`config.mk`:
```
export PLATFORM = ihp-sg13g2
export DESIGN_NAME = atm_core_flat
export DESIGN_NICKNAME = d
export VERILOG_FILES = /design/src/rtl/atm_core_if.sv /design/src/rtl/atm_core.sv /design/src/flat_wrapper.sv
export SDC_FILE = /design/constraint.sdc
export NUM_CORES = 1
export LEC_CHECK = 0
export BUFFER_PORTS_ARGS = -buffer_cell sg13g2_buf_1
export CAP_MARGIN = 30
export CORE_ASPECT_RATIO = 0.8
export CORE_MARGIN = 20
export CORE_UTILIZATION = 45
export CTS_BUF_LIST = sg13g2_buf_8
export CTS_CLUSTER_SIZE = 7
export DETAILED_ROUTE_END_ITERATION = 8
export GPL_TIMING_DRIVEN = 0
export PLACE_DENSITY_LB_ADDON = 0.05
export SYNTH_ARGS = -nofsm -noshare
export SYNTH_HDL_FRONTEND = slang
export SYNTH_SLANG_ARGS = --single-unit
```
`constraint.sdc`:
```
create_clock -name clk -period 4.6 [get_ports clk]
set_clock_uncertainty 0.2 [all_clocks]
set_input_delay 1.15 -clock clk [delete_from_list [all_inputs] [get_ports clk]]
set_output_delay 1.15 -clock clk [all_outputs]
set_load 0.03 [all_outputs]
```
`src/rtl/atm_core_if.sv`:
```
// Bus bundle for atm_core: keypad/amount strobes in, result pulses and balance out.
// Strobes are valid-only (no ready): the core consumes a strobe in the cycle it is
// high only when its FSM is in the state that owns it, otherwise it is dropped.
interface atm_core_if;
  logic        tarjeta_recibida;
  logic        tipo_trans;
  logic        digito_stb;
  logic [3:0]  digito;
  logic        monto_stb;
  logic [31:0] monto;
  logic        balance_actualizado;
  logic        entregar_dinero;
  logic        pin_incorrecto;
  logic        advertencia;
  logic        bloqueo;
  logic        fondos_insuficientes;
  logic [63:0] balance;

  modport master (
    output tarjeta_recibida, tipo_trans, digito_stb, digito, monto_stb, monto,
    input  balance_actualizado, entregar_dinero, pin_incorrecto, advertencia,
           bloqueo, fondos_insuficientes, balance
  );

  modport slave (
    input  tarjeta_recibida, tipo_trans, digito_stb, digito, monto_stb, monto,
    output balance_actualizado, entregar_dinero, pin_incorrecto, advertencia,
           bloqueo, fondos_insuficientes, balance
  );
endinterface

```
`src/rtl/atm_core.sv`:
```
// ATM controller: card insert, 4-digit PIN check with 3-strike lock, deposit/withdraw.
// All outputs are registered; dbg_state exposes the FSM state.
module atm_core #(
  parameter logic [15:0] PIN          = 16'h4756,
  parameter logic [63:0] BALANCE_INIT = 64'd5000
) (
  input  logic              clk,
  input  logic              rst,
  atm_core_if.slave         bus,
  output logic [2:0]        dbg_state
);

  typedef enum logic [2:0] {
    ESPERANDO_TARJETA = 3'd0,
    VERIFICAR_PIN     = 3'd1,
    COMPARAR          = 3'd2,
    ESPERANDO_MONTO   = 3'd3,
    BLOQUEO           = 3'd4
  } state_t;

  state_t      state_q, state_d;
  logic [15:0] pin_q, pin_d;
  logic [1:0]  dig_cnt_q, dig_cnt_d;
  logic [1:0]  att_cnt_q, att_cnt_d;
  logic [63:0] balance_q, balance_d;
  logic        bal_act_q, bal_act_d;
  logic        entregar_q, entregar_d;
  logic        pin_inc_q, pin_inc_d;
  logic        advert_q, advert_d;
  logic        bloqueo_q, bloqueo_d;
  logic        fondos_q, fondos_d;

  logic [64:0] sum;
  logic [63:0] monto_ext;

  assign monto_ext = {32'd0, bus.monto};
  assign sum       = {1'b0, balance_q} + {1'b0, monto_ext};

  always_comb begin
    state_d    = state_q;
    pin_d      = pin_q;
    dig_cnt_d  = dig_cnt_q;
    att_cnt_d  = att_cnt_q;
    balance_d  = balance_q;
    bal_act_d  = 1'b0;
    entregar_d = 1'b0;
    pin_inc_d  = 1'b0;
    fondos_d   = 1'b0;
    advert_d   = advert_q;
    bloqueo_d  = bloqueo_q;

    unique case (state_q)
      ESPERANDO_TARJETA: begin
        if (bus.tarjeta_recibida) begin
          state_d   = VERIFICAR_PIN;
          dig_cnt_d = 2'd0;
        end
      end
      VERIFICAR_PIN: begin
        if (bus.digito_stb) begin
          pin_d     = {pin_q[11:0], bus.digito};
          dig_cnt_d = dig_cnt_q + 2'd1;
          if (dig_cnt_q == 2'd3) state_d = COMPARAR;
        end
      end
      COMPARAR: begin
        dig_cnt_d = 2'd0;
        if (pin_q == PIN) begin
          state_d   = ESPERANDO_MONTO;
          att_cnt_d = 2'd0;
          advert_d  = 1'b0;
        end else begin
          pin_inc_d = 1'b1;
          att_cnt_d = att_cnt_q + 2'd1;
          // Third consecutive miss locks the card; the warning gives way to the lock.
          if (att_cnt_q == 2'd2) begin
            state_d   = BLOQUEO;
            bloqueo_d = 1'b1;
            advert_d  = 1'b0;
          end else begin
            state_d = VERIFICAR_PIN;
            if (att_cnt_q == 2'd1) advert_d = 1'b1;
          end
        end
      end
      ESPERANDO_MONTO: begin
        if (bus.monto_stb) begin
          state_d = ESPERANDO_TARJETA;
          if (!bus.tipo_trans) begin
            balance_d = sum[64] ? '1 : sum[63:0];
            bal_act_d = 1'b1;
          end else if (monto_ext <= balance_q) begin
            balance_d  = balance_q - monto_ext;
            bal_act_d  = 1'b1;
            entregar_d = 1'b1;
          end else begin
            fondos_d = 1'b1;
          end
        end
      end
      BLOQUEO: begin
        bloqueo_d = 1'b1;
      end
      default: state_d = ESPERANDO_TARJETA;
    endcase
  end

  always_ff @(posedge clk) begin
    if (rst) begin
      state_q    <= ESPERANDO_TARJETA;
      pin_q      <= 16'd0;
      dig_cnt_q  <= 2'd0;
      att_cnt_q  <= 2'd0;
      balance_q  <= BALANCE_INIT;
      bal_act_q  <= 1'b0;
      entregar_q <= 1'b0;
      pin_inc_q  <= 1'b0;
      advert_q   <= 1'b0;
      bloqueo_q  <= 1'b0;
      fondos_q   <= 1'b0;
    end else begin
      state_q    <= state_d;
      pin_q      <= pin_d;
      dig_cnt_q  <= dig_cnt_d;
      att_cnt_q  <= att_cnt_d;
      balance_q  <= balance_d;
      bal_act_q  <= bal_act_d;
      entregar_q <= entregar_d;
      pin_inc_q  <= pin_inc_d;
      advert_q   <= advert_d;
      bloqueo_q  <= bloqueo_d;
      fondos_q   <= fondos_d;
    end
  end

  assign bus.balance_actualizado  = bal_act_q;
  assign bus.entregar_dinero      = entregar_q;
  assign bus.pin_incorrecto       = pin_inc_q;
  assign bus.advertencia          = advert_q;
  assign bus.bloqueo              = bloqueo_q;
  assign bus.fondos_insuficientes = fondos_q;
  assign bus.balance              = balance_q;
  assign dbg_state                = state_q;

endmodule

```
`src/flat_wrapper.sv`:
```
// flat-port wrapper written by rule: the top's interface ports become plain ports
module atm_core_flat 
#(
  parameter logic [15:0] PIN          = 16'h4756,
  parameter logic [63:0] BALANCE_INIT = 64'd5000
)
  (clk, rst, dbg_state, bus_tarjeta_recibida, bus_tipo_trans, bus_digito_stb, bus_digito, bus_monto_stb, bus_monto, bus_balance_actualizado, bus_entregar_dinero, bus_pin_incorrecto, bus_advertencia, bus_bloqueo, bus_fondos_insuficientes, bus_balance);
  atm_core_if bus_i ();
  input  logic clk;
  input  logic rst;
  output logic [2:0] dbg_state;
  input wire logic [$bits(bus_i.tarjeta_recibida)-1:0] bus_tarjeta_recibida;
  input wire logic [$bits(bus_i.tipo_trans)-1:0] bus_tipo_trans;
  input wire logic [$bits(bus_i.digito_stb)-1:0] bus_digito_stb;
  input wire logic [$bits(bus_i.digito)-1:0] bus_digito;
  input wire logic [$bits(bus_i.monto_stb)-1:0] bus_monto_stb;
  input wire logic [$bits(bus_i.monto)-1:0] bus_monto;
  output wire logic [$bits(bus_i.balance_actualizado)-1:0] bus_balance_actualizado;
  output wire logic [$bits(bus_i.entregar_dinero)-1:0] bus_entregar_dinero;
  output wire logic [$bits(bus_i.pin_incorrecto)-1:0] bus_pin_incorrecto;
  output wire logic [$bits(bus_i.advertencia)-1:0] bus_advertencia;
  output wire logic [$bits(bus_i.bloqueo)-1:0] bus_bloqueo;
  output wire logic [$bits(bus_i.fondos_insuficientes)-1:0] bus_fondos_insuficientes;
  output wire logic [$bits(bus_i.balance)-1:0] bus_balance;
  assign bus_i.tarjeta_recibida = bus_tarjeta_recibida;
  assign bus_i.tipo_trans = bus_tipo_trans;
  assign bus_i.digito_stb = bus_digito_stb;
  assign bus_i.digito = bus_digito;
  assign bus_i.monto_stb = bus_monto_stb;
  assign bus_i.monto = bus_monto;
  assign bus_balance_actualizado = bus_i.balance_actualizado;
  assign bus_entregar_dinero = bus_i.entregar_dinero;
  assign bus_pin_incorrecto = bus_i.pin_incorrecto;
  assign bus_advertencia = bus_i.advertencia;
  assign bus_bloqueo = bus_i.bloqueo;
  assign bus_fondos_insuficientes = bus_i.fondos_insuficientes;
  assign bus_balance = bus_i.balance;
  atm_core #(.PIN(PIN), .BALANCE_INIT(BALANCE_INIT)) u_core (.clk(clk), .rst(rst), .bus(bus_i), .dbg_state(dbg_state));
endmodule
```
# Word level (Yosys, flattened, before mapping)
# Index checks and enable logic that the tools add are counted.
op_classes:
  add_sub_neg: 4
  magnitude_cmp: 1
  eq_ne: 15
  muxes: 24
  bitwise: 5
  n_reduce_logical: 13
ops:
  columns: ["operator", "count"]
  rows:
  - ["$mux 64", 3]
  - ["$add 64x32->65", 1]
  - ["$le 32x64->1", 1]
  - ["$sub 64x32->64", 1]
  - ["$mux 3", 6]
  - ["$eq 16x15->1 const B", 1]
  - ["$pmux 3 s5", 1]
  - ["$mux 1", 9]
  - ["$reduce_and 3->1", 3]
  - ["$ne 2x2->1 const B", 4]
  - ["$eq 3x2->1 const B", 2]
  - ["$mux 2", 3]
  - ["$ne 2x1->1 const B", 3]
  - ["$pmux 2 s3", 1]
  - ["$reduce_bool 3->1", 2]
  - ["$not 1->1", 5]
  - ["$reduce_and 5->1", 1]
  - ["$add 2x1->2 const B", 2]
  - ["$eq 2x2->1 const B", 2]
  - ["$reduce_and 2->1", 2]
  - ["$reduce_or 4->1", 1]
  - ["$eq 3x1->1 const B", 1]
  - ["$eq 3x3->1 const B", 1]
  - ["$logic_not 3->1", 1]
  - ["other kinds (5)", 5]
totals:
  register_bits: 93
  output_inout_bits: 73

# Depth between registers and ports, before layout
# Gate-level depths: netlist of run 1.
depth:
  ltp_word: 4
  depth_mapped: 18

# Least setup slack after synthesis of run 1
# Ideal clock, no wire load.
synth_path:
  path_type: "input-to-reg"
  startpoint: "input bus_monto[9]"
  endpoint: "register u_core.balance_q[18] (netlist: u_core.bus.balance[18])"
  arrival_ns: 2.960
  required_ns: 4.279
  setup_slack_ns: 1.319
  stages: 18
  path_buffers: 6
  cell_sequence: "buf_4 or2_1 buf_1 a221oi_1 nand2b_1 a21o_1 a221oi_1 buf_2 a21oi_1 a21o_1 a21o_1 buf_4 a21oi_1 buf_2 buf_2 nand2b_1 a221oi_1 nor2_1"
synth_via:
  elab_chain_cells: 3
synth_rtl:
  columns: ["item", "line", "rtl"]
  rows:
  - ["start: declaration", "flat_wrapper.sv:17", "input wire logic [$bits(bus_i.monto)-1:0] bus_monto;"]
  - ["$le 32x64->1, or another cell as far along", "atm_core.sv:92", "end else if (monto_ext <= balance_q) begin"]
  - ["$ne 2x1->1 (no source line), or another cell as far along", null, null]
  - ["$reduce_and 3->1 (no source line) or $mux 64 (tied branches)", null, null]
  - ["end signal: assignment", "atm_core.sv:126", "balance_q <= balance_d;"]
  - ["end: declaration", "atm_core.sv:25", "logic [63:0] balance_q, balance_d;"]
# Several ways; a longest one is shown, not always the timed one. The select of a mux whose other input is x is not followed.
# A chain may end at the register's enable or synchronous reset.

# Final worst setup path of run 1
layout_path:
  startpoint: "input bus_monto[8]"
  endpoint: "register u_core.balance_q[30] (netlist: u_core.bus.balance[30])"
# The elaborated chain is that of the path after synthesis.

==> results.cfg, run 1 <==
[outcome]
status = finished with violations
violations = max-fanout violations

[floorplanning]
pin_count = 115
rows = 45
die_h_um = 214
coreArea_um2 = 36900
fp.dieW_um = 257
start_util_pct = 46.0
die-area_um2 = 55000
tap_cells = 0

[sta]
tightest_slew_ns = 0.396
period_minus_slack_ns = 4.44
setup_viol = 0
drv_fanout = 1
maxSlewHeadroom_pct = 84.2
fin_crit_sh_pct = 96.6
hold_viol = 0
rsz0062_at_grt = no
timing.hold.ws_ns = 0.100
drv_slew = 0
tns_ns = 0
fmax_mhz = 225

[route]
drt_iter0_drc = 826
dr_total_vias = 10706
wl_mm = 47.9
routedLengthmetal2_mm = 21.6
viasPerCell = 6.42
wl_per_cell_um = 28.7
wl_metal3_mm = 23.5
drc = 0
ant_nets = 0
dr.pass1.iters = 5
wl_metal4_mm = 2.72

[yosys]
synthTopCellsByCount = 141 x a21oi_1, 131 x nor2_1, 129 x nand2_1, 129 x o21ai_1, 94 x buf_1
ys_ff_latch = 93
syn_avg_cell_area_um2 = 12.2
synth_top_area_share_pct = 26.8
ys_warn_count = 1
synthXorXnorAreaFrac_pct = 5.81
synth_compound_area_share_pct = 23.5
seq_area_frac_synth_pct = 26.8
synth_cell_types = 40
synthSimpleGateAreaFrac_pct = 32.7
synthesis.instances = 1396
ys.flop_type = dfrbpq_1
synth_comb_area_leader = simple AND/OR/NAND/NOR gates
yosysMostFrequentCell = a21oi_1
ys_top_cells_by_area = dfrbpq_1 27%, a21oi_1 7.5%, o21ai_1 6.9%
syn-cell-area_um2 = 17000
yosysTopAreaCell = dfrbpq_1
synth_mux_area_share_pct = 1.18

[global_route]
grt_max_degree = 17
track_usage_pct = 11.4
grt_pass1_vias = 10374
antenna_found_initial = 0
grt_overflow = 0
grt_pass1_wl_mm = 71.7

[clocking]
cts_buffer_depth = 2
cts_tree = done
clk_pin_slew_ns = 0.04
cts_made_buffers = 17
cts.sinks = 93
clockRootBuffer = buf_8
htreeDepth = 4
clk_latency_ns = 0.24

[finish]
diodes = 0
n_fill_cell = 2286
drive_above_1_share_pct = 5.58
fin_util_pct = 52.1
fin_nets = 1708
syn2layout_area_growth_pct = 13.3
finalNonFillerCells = 1667
final_area_um2 = 19200

[place]
dp_cells = 1645
place.gp.congestion = 0.513
place_area_um2 = 18800
portBuffers = 84
place_hpwl_mm = 38.4

[power_and_ir_drop]
p_per_area_nw_per_um2 = 105
power_leakage_uw = 1.17
ir_drop_uv = 2200

[setup_path]
critPathArrivalTime_ns = 4.29
start_kind = input pin
critPathRequiredTime_ns = 4.45
cp_max_fo = 8
end_kind = flop
critPathKind = in2reg
r2r_cells = 22

[min_path]
hold_class = reg2reg
min_path_cells = 2

[flow_run]
maxCapViolCount = 0
-- path summary, 6_finish.rpt --
| check | endpoint | slack [ns] | start |
|---|---|---|---|
| setup / recovery | u_core.bus.balance[30] | 0.16 | bus_monto[8] |
| hold / removal | u_core.bus.bloqueo | 0.10 | u_core.bus.bloqueo |
| setup reg to reg | u_core.bus.balance[43] | 0.74 | u_core.bus.balance[1] |
| hold reg to reg | u_core.bus.bloqueo | 0.10 | u_core.bus.bloqueo |
-- kinds of logic (layout without fill, tap and decap cells) --
kind of cell              count (synthesis)  count (layout)
muxes                                    11              11
and+or+nand+nor                         626             626
xor gates and xnor gates                 68              68
DFF                                      93              93
AOI/OAI and AO/OA                       387             387
other                                     1              93
buffers and inverters                   210             389
-- where the power goes --
part           internal (uW)  switching [uW]  total (uW)
Sequential              1120            9.60        1130
Combinational            137             249         386
Clock                    272             232         505
-- per-layer routing --
metal | part of all wire [%] | global-route usage, % | vias to the layer above
Metal3 | 49 | 20.4 | 398
Metal2 | 45 | 25.4 | 4949
Metal5 | 0.18 | 0 | -
Metal1 | - | - | 5346
Metal4 | 5.7 | 0.264 | 13
-- worst max-delay path: stages --
cell	delay [ns]
buf_4	0.08
buf_1	0.16
nand2b_2	0.10
o21ai_1	0.15
a21oi_1	0.10
o21ai_1	0.32
a21oi_1	0.21
a21o_2	0.21
a221oi_1	0.14
buf_2	0.14
buf_1	0.09
a21o_1	0.11
buf_4	0.10
buf_1	0.22
a21o_1	0.13
buf_4	0.14
buf_8	0.09
buf_1	0.25
o21ai_1	0.13
a221oi_1	0.27
-- registers in the layout (all words and copies together), names as in the netlist --
register / cells
u_core.bus.balance: 64
u_core.pin_q: 16
u_core.dbg_state: 3
u_core.att_cnt_q: 2
u_core.dig_cnt_q: 2
u_core.bus.advertencia: 1
u_core.bus.balance_actualizado: 1
u_core.bus.bloqueo: 1
u_core.bus.entregar_dinero: 1
u_core.bus.fondos_insuficientes: 1
u_core.bus.pin_incorrecto: 1
-- area by class of cell --
class | count | area (um^2) | share of cell area (%)
multi-input combinational | 1092 | 10700 | 55.8
inverter | 67 | 367 | 1.90
buffer | 143 | 1340 | 6.95
clock buffer | 17 | 401 | 2.08
clock inverter | 3 | 16.3 | 0.0849
timing repair buffer | 159 | 1160 | 6.04
tie | 93 | 675 | 3.51
sequential | 93 | 4560 | 23.7
-- stage by stage --
stage | power (uW) | setup WS [ns]
after floorplan | 1410 | 1.32
after global placement | 1500 | 0.530
after detailed placement | 1520 | -0.318
after CTS | 2020 | 0.00349
after global routing | 2100 | 0.0335
final | 2020 | 0.157
-- repair_timing --
action                                  in CTS  in global routing
hold buffers                                 0                  0
setup buffers                                0                  2
pin swaps                                    1                  1
endpoints found under the setup margin       6                 18
gates resized for setup                      1                  3
-- cells in the final DEF (no fill, tap or decap), types with 2 or more instances in the layout --
master / Yosys / final
nand2b_2: 2 / 2
nor4_1: 27 / 27
nand2b_1: 51 / 51
tiehi: 1 / 93
and3_1: 16 / 16
nand2_2: 3 / 3
a21o_1: 33 / 33
or4_1: 7 / 7
nor3_1: 70 / 69
o21ai_1: 129 / 129
nor2b_2: 3 / 3
or3_1: 6 / 6
a221oi_1: 49 / 49
a22oi_1: 28 / 28
xnor2_1: 43 / 43
nand3_1: 37 / 37
and2_1: 31 / 31
mux2_1: 11 / 11
inv_1: 66 / 69
nor2_1: 131 / 131
nand3b_1: 6 / 6
nor2b_1: 47 / 47
or2_1: 27 / 27
buf_4: 16 / 16
a21oi_1: 141 / 141
buf_8: 6 / 23
nor4_2: 4 / 4
buf_1: 94 / 249
nor3_2: 1 / 2
buf_2: 26 / 30
nand2_1: 129 / 129
nand4_1: 23 / 23
dfrbpq_1: 93 / 93
xor2_1: 25 / 25
a21oi_2: 6 / 6
and4_1: 4 / 4
Note: power is estimated with default switching activity, not from simulation.
==> inputs of run 2 (changes only) <==
Settings changed: CORE_ASPECT_RATIO 0.8 to 1.1, SKIP_LAST_GASP set to 1, SLEW_MARGIN set to 20.
==> run 2 against run 1 <==
- the flow still finishes with violations (max-fanout violations)
- register-to-register slack got worse by 0.02 ns
- first-iteration DRC count fell by 4.4%
- combinational power fell by 2%
- die area fell by 0.14%
- critical endpoint is now u_core.bus.balance[18]
- largest power group unchanged
==> results.cfg, run 2 (synthesis gave the netlist of run 1 again) <==
[clocking]
clk_latency_ns = 0.24
clockRootBuffer = buf_8
htreeDepth = 4
cts_buffer_depth = 2
clk_pin_slew_ns = 0.04
cts_tree = done
cts_made_buffers = 17
cts.sinks = 93

[global_route]
track_usage_pct = 11.6
antenna_found_initial = 0
grt_pass1_wl_mm = 72.9
grt_pass1_vias = 10387
grt_overflow = 0
grt_max_degree = 17

[setup_path]
cp_max_fo = 8
slowest_stage = a221oi_1
end_kind = flop
critPathRequiredTime_ns = 4.51
slowest_delay_ns = 0.29
critPathArrivalTime_ns = 4.31
critPathKind = in2reg
path_cells = buf_2 > buf_1 > nor2b_2 > nor4_1 > a221oi_1 > a21oi_2 > or3_1 > buf_8 > o21ai_1 > a221oi_1 > buf_2 > buf_8 > buf_1 > a21oi_2 > buf_8 > buf_1 > buf_4 > buf_2 > buf_2 > buf_2 > o21ai_1 > nor2_1
critical_path.most_common_cell = buf_2
start_kind = input pin

[sta]
drv_fanout = 1
fin_crit_sh_pct = 95.6
period_minus_slack_ns = 4.40
setup_viol = 0
timing.hold.ws_ns = 0.0912
rsz0062_at_grt = no
hold_viol = 0
tightest_slew_ns = 0.502
layout_setup_ws_ns = 0.201
drv_slew = 0
fmax_mhz = 227
maxSlewHeadroom_pct = 80.0

[flow_run]
maxCapViolCount = 0

[place]
place.gp.congestion = 0.507
place_area_um2 = 18800
pre_cts_slack_ns = -0.316
portBuffers = 84
place_hpwl_mm = 38.4

[finish]
multiInputGateArea_um2 = 10700
layout_commonest_cell = buf_1
fin_util_pct = 52.0
fin_nets = 1708
diodes = 0
syn2layout_area_growth_pct = 13.3
largest_register_ffs = 64
drive_above_1_share_pct = 5.52
n_fill_cell = 2357
layout_common_cells = 250 x buf_1, 141 x a21oi_1, 131 x nor2_1
final_area_um2 = 19200
final-seq-area_um2 = 4560

[floorplanning]
rows = 53
coreArea_um2 = 37000
die_h_um = 244
die-area_um2 = 54900
tap_cells = 0
start_util_pct = 45.9
pin_count = 115
fp.dieW_um = 225

[power_and_ir_drop]
ir_drop_uv = 2220
power_leakage_uw = 1.15
p_per_area_nw_per_um2 = 105
p_total_uw = 2020

[outcome]
violations = max-fanout violations
status = finished with violations

[route]
wl_per_cell_um = 28.8
dr_total_vias = 10698
wl_mm = 48.0
ant_nets = 0
viasPerCell = 6.42
dr.pass1.iters = 4
drc = 0
drt_iter0_drc = 790

[min_path]
hold_class = reg2reg
-- run 2: cell count changes in the layout (fill, tap and decap cells not counted) --
cell | before | now
buf_1 | 249 | 250
buf_2 | 30 | 29
-- run 2: path summary, 6_finish.rpt --
| check | slack [ns] | startpoint | cells after the start | endpoint |
|---|---|---|---|---|
| worst max-delay path | 0.20 | bus_monto[4] | 22 | u_core.bus.balance[18] |
| worst min-delay path | 0.09 | u_core.bus.bloqueo | 2 | u_core.bus.bloqueo |
| worst max register to register | 0.72 | u_core.bus.balance[1] | 22 | u_core.bus.balance[18] |
| worst min register to register | 0.09 | u_core.bus.bloqueo | 2 | u_core.bus.bloqueo |
-- run 2: metal layers --
metal   routed length, um  part of all wire [%]  global-route usage (%)  up-vias
Metal1                  -                     -                       -     5346
Metal2              23500                    49                    28.8     4930
Metal3              21100                    44                    18.0      420
Metal4               3400                   7.1                   0.972        2
Metal5                 40                 0.083                       0        -
-- run 2: metrics by stage --
step                      std cells  TNS (ns)
final                          1667         0
after detailed placement       1645     -2.20
after CTS                      1665         0
after global placement         1572         0
after global routing           1667         0
after floorplan                1488         0
-- run 2: where the power goes --
group	switching, uW	internal [uW]	total (uW)
combinational	243	137	380
sequential	9.62	1120	1130
clock	236	272	509
-- run 2: worst max-delay path: cells and delay by family --
family / cells / cell delay, ns
simple gates: 4 / 0.49
buf+inv: 12 / 1.71
compound gates: 6 / 0.94
-- run 2: area by class of cell --
| class | count | area share [%] |
|---|---|---|
| multi-input cells | 1092 | 55.8 |
| flip-flops and latches | 93 | 23.7 |
| plain buffers | 143 | 6.95 |
| repair buffers | 159 | 6.03 |
| tie cells | 93 | 3.51 |
| clock buffers | 17 | 2.08 |
| inverters | 67 | 1.91 |
| clock inverters | 3 | 0.0849 |
-- run 2: repair_timing --
action                                  in CTS  in global routing
setup buffers                                0                  2
pin swaps                                    0                  1
hold buffers                                 0                  0
resized for setup                            2                  1
endpoints found under the setup margin       5                  9
==> inputs of run 3 (changes only) <==
==> constraint.sdc (replaced) <==
create_clock -name clk -period 4.6 [get_ports clk]
set_clock_uncertainty 0.2 [all_clocks]
set_input_delay 0.23 -clock clk [delete_from_list [all_inputs] [get_ports clk]]
set_output_delay 0.23 -clock clk [all_outputs]
set_load 0.03 [all_outputs]
==> run 3 against run 2 <==
- the run still ends with max-fanout violations unresolved
- worst setup slack improved by 0.25 ns
- combinational power barely moved
- clock power barely moved
- global-route usage barely moved
- register-to-register slack got worse by 0.27 ns
- worst hold slack got worse by 0.020 ns
- die area did not move
- utilization rose by 0.10 points
- sequential share of layout area barely moved
==> results.cfg, run 3 (synthesis gave the netlist of run 1 again) <==
[outcome]
status = finished with violations
violations = max-fanout violations

[power_and_ir_drop]
power_leakage_uw = 1.15
p_per_area_nw_per_um2 = 105
ir_drop_uv = 2210

[min_path]
hold_class = in2reg
min_path_cells = 3

[route]
dr.pass1.iters = 5
routedLengthmetal2_mm = 23.7
wl_metal3_mm = 21.1
wl_mm = 48.1
drt_iter0_drc = 733
wl_per_cell_um = 28.8
dr_total_vias = 10656
ant_nets = 0
drc = 0
viasPerCell = 6.38
wl_metal4_mm = 3.25

[setup_path]
cp_max_fo = 8
end_kind = flop
start_kind = flop
critPathKind = reg2reg
critPathRequiredTime_ns = 4.51
r2r_cells = 20
critPathArrivalTime_ns = 4.06

[finish]
diodes = 0
layout_commonest_cell = buf_1
layout_common_cells = 251 x buf_1, 141 x a21oi_1, 131 x nor2_1
syn2layout_area_growth_pct = 13.5
fin_util_pct = 52.1
n_fill_cell = 2352
drive_above_1_share_pct = 5.27
fin_nets = 1710
largest_register_ffs = 64

[global_route]
grt_pass1_wl_mm = 73.0
busiest_layer = Metal2
grt_overflow = 0
grt_use_metal3_pct = 18.0
antenna_found_initial = 0
grt_max_degree = 17
track_usage_pct = 11.6
grt_pass1_vias = 10399
gr-usage-metal4_pct = 0.972
metal2_usage_pct = 28.8

[floorplanning]
rows = 53
die-area_um2 = 54900
tap_cells = 0
die_h_um = 244
start_util_pct = 45.9
pin_count = 115
fp.dieW_um = 225
coreArea_um2 = 37000

[clocking]
cts_resized = 0
cts_made_buffers = 17
clk_pin_slew_ns = 0.04
cts_tree = done
htreeDepth = 4
clockRootBuffer = buf_8
cts.sinks = 93
clk_latency_ns = 0.24
cts_buffer_depth = 2

[sta]
tightest_slew_ns = 0.454
rsz0062_at_grt = no
fmax_mhz = 241
hold_viol = 0
fin_crit_sh_pct = 90.2
drv_fanout = 1
period_minus_slack_ns = 4.15
tns_ns = 0
maxSlewHeadroom_pct = 81.9
setup_viol = 0
drv_slew = 0

[place]
place_hpwl_mm = 38.4
place.gp.congestion = 0.507
portBuffers = 84

[flow_run]
maxCapViolCount = 0
## run 3: cell count changes in the layout (fill, tap and decap cells not counted)
cell           before  now
dlygate4sd3_1       0    4
buf_2              29   26
buf_1             250  251
nor3_1             69   70
nor3_2              2    1
## run 3: worst max-delay path, stage by stage, from the launching register on
cell and delay (ns):
dfrbpq_1 0.22, buf_16 0.09, buf_1 0.15, nor2b_2 0.14, o21ai_1 0.16, a221oi_1 0.34, a21oi_2 0.12, nor3_1 0.35
a21o_2 0.24, a221oi_1 0.20, buf_8 0.14, buf_1 0.17, a21oi_2 0.12, buf_8 0.10, buf_1 0.19, buf_4 0.17
buf_1 0.26, buf_2 0.19, buf_1 0.25, o21ai_1 0.10, nor2_1 0.09
## run 3: timing repair
action / in CTS / in global routing
setup endpoints to repair: 0 / 0
hold endpoints to repair: 4 / 0
hold buffers: 4 / 0
setup buffers: 0 / 0
## run 3: worst paths after layout
kind | from | to | slack (ns)
worst min-delay path | bus_monto[0] | u_core.bus.balance[0] | 0.07
worst max register to register | u_core.bus.balance[1] | u_core.bus.balance[18] | 0.45
worst min register to register | u_core.bus.bloqueo | u_core.bus.bloqueo | 0.09
worst max-delay path | u_core.bus.balance[1] | u_core.bus.balance[18] | 0.45
## run 3: area by class of cell
type	count	area (um^2)	share of cell area, %
Sequential cell	93	4560	23.6
Multi-Input combinational cell	1092	10700	55.6
Clock inverter	3	16.3	0.0847
Clock buffer	17	401	2.08
Inverter	67	367	1.90
Buffer	143	1340	6.94
Tie cell	93	675	3.50
Timing Repair Buffer	161	1200	6.25
## run 3: power by group
part           total, uW  internal [uW]  switching (uW)
registers           1130           1120            9.59
clock network        507            272             235
logic                382            139             243
## run 3: stage by stage
| step | std cells | area [um^2] | setup WS (ns) | hold WS, ns | power, uW |
|---|---|---|---|---|---|
| after detailed placement | 1645 | 18800 | 0.457 | 0.0909 | 1510 |
| after CTS | 1669 | 19300 | 0.437 | 0.0425 | 2030 |
| final | 1669 | 19300 | 0.449 | 0.0710 | 2020 |
| after global placement | 1572 | 18300 | 1.50 | 0.0864 | 1500 |
| after floorplan | 1488 | 17700 | 2.11 | 0.0778 | 1410 |
| after global routing | 1669 | 19300 | 0.143 | 0.0441 | 2100 |
## run 3: layer usage
layer | up-vias | share of wire [%]
Metal1 | 5345 | -
Metal4 | 7 | 6.8
Metal2 | 4914 | 49
Metal3 | 390 | 44
Metal5 | - | 0.19
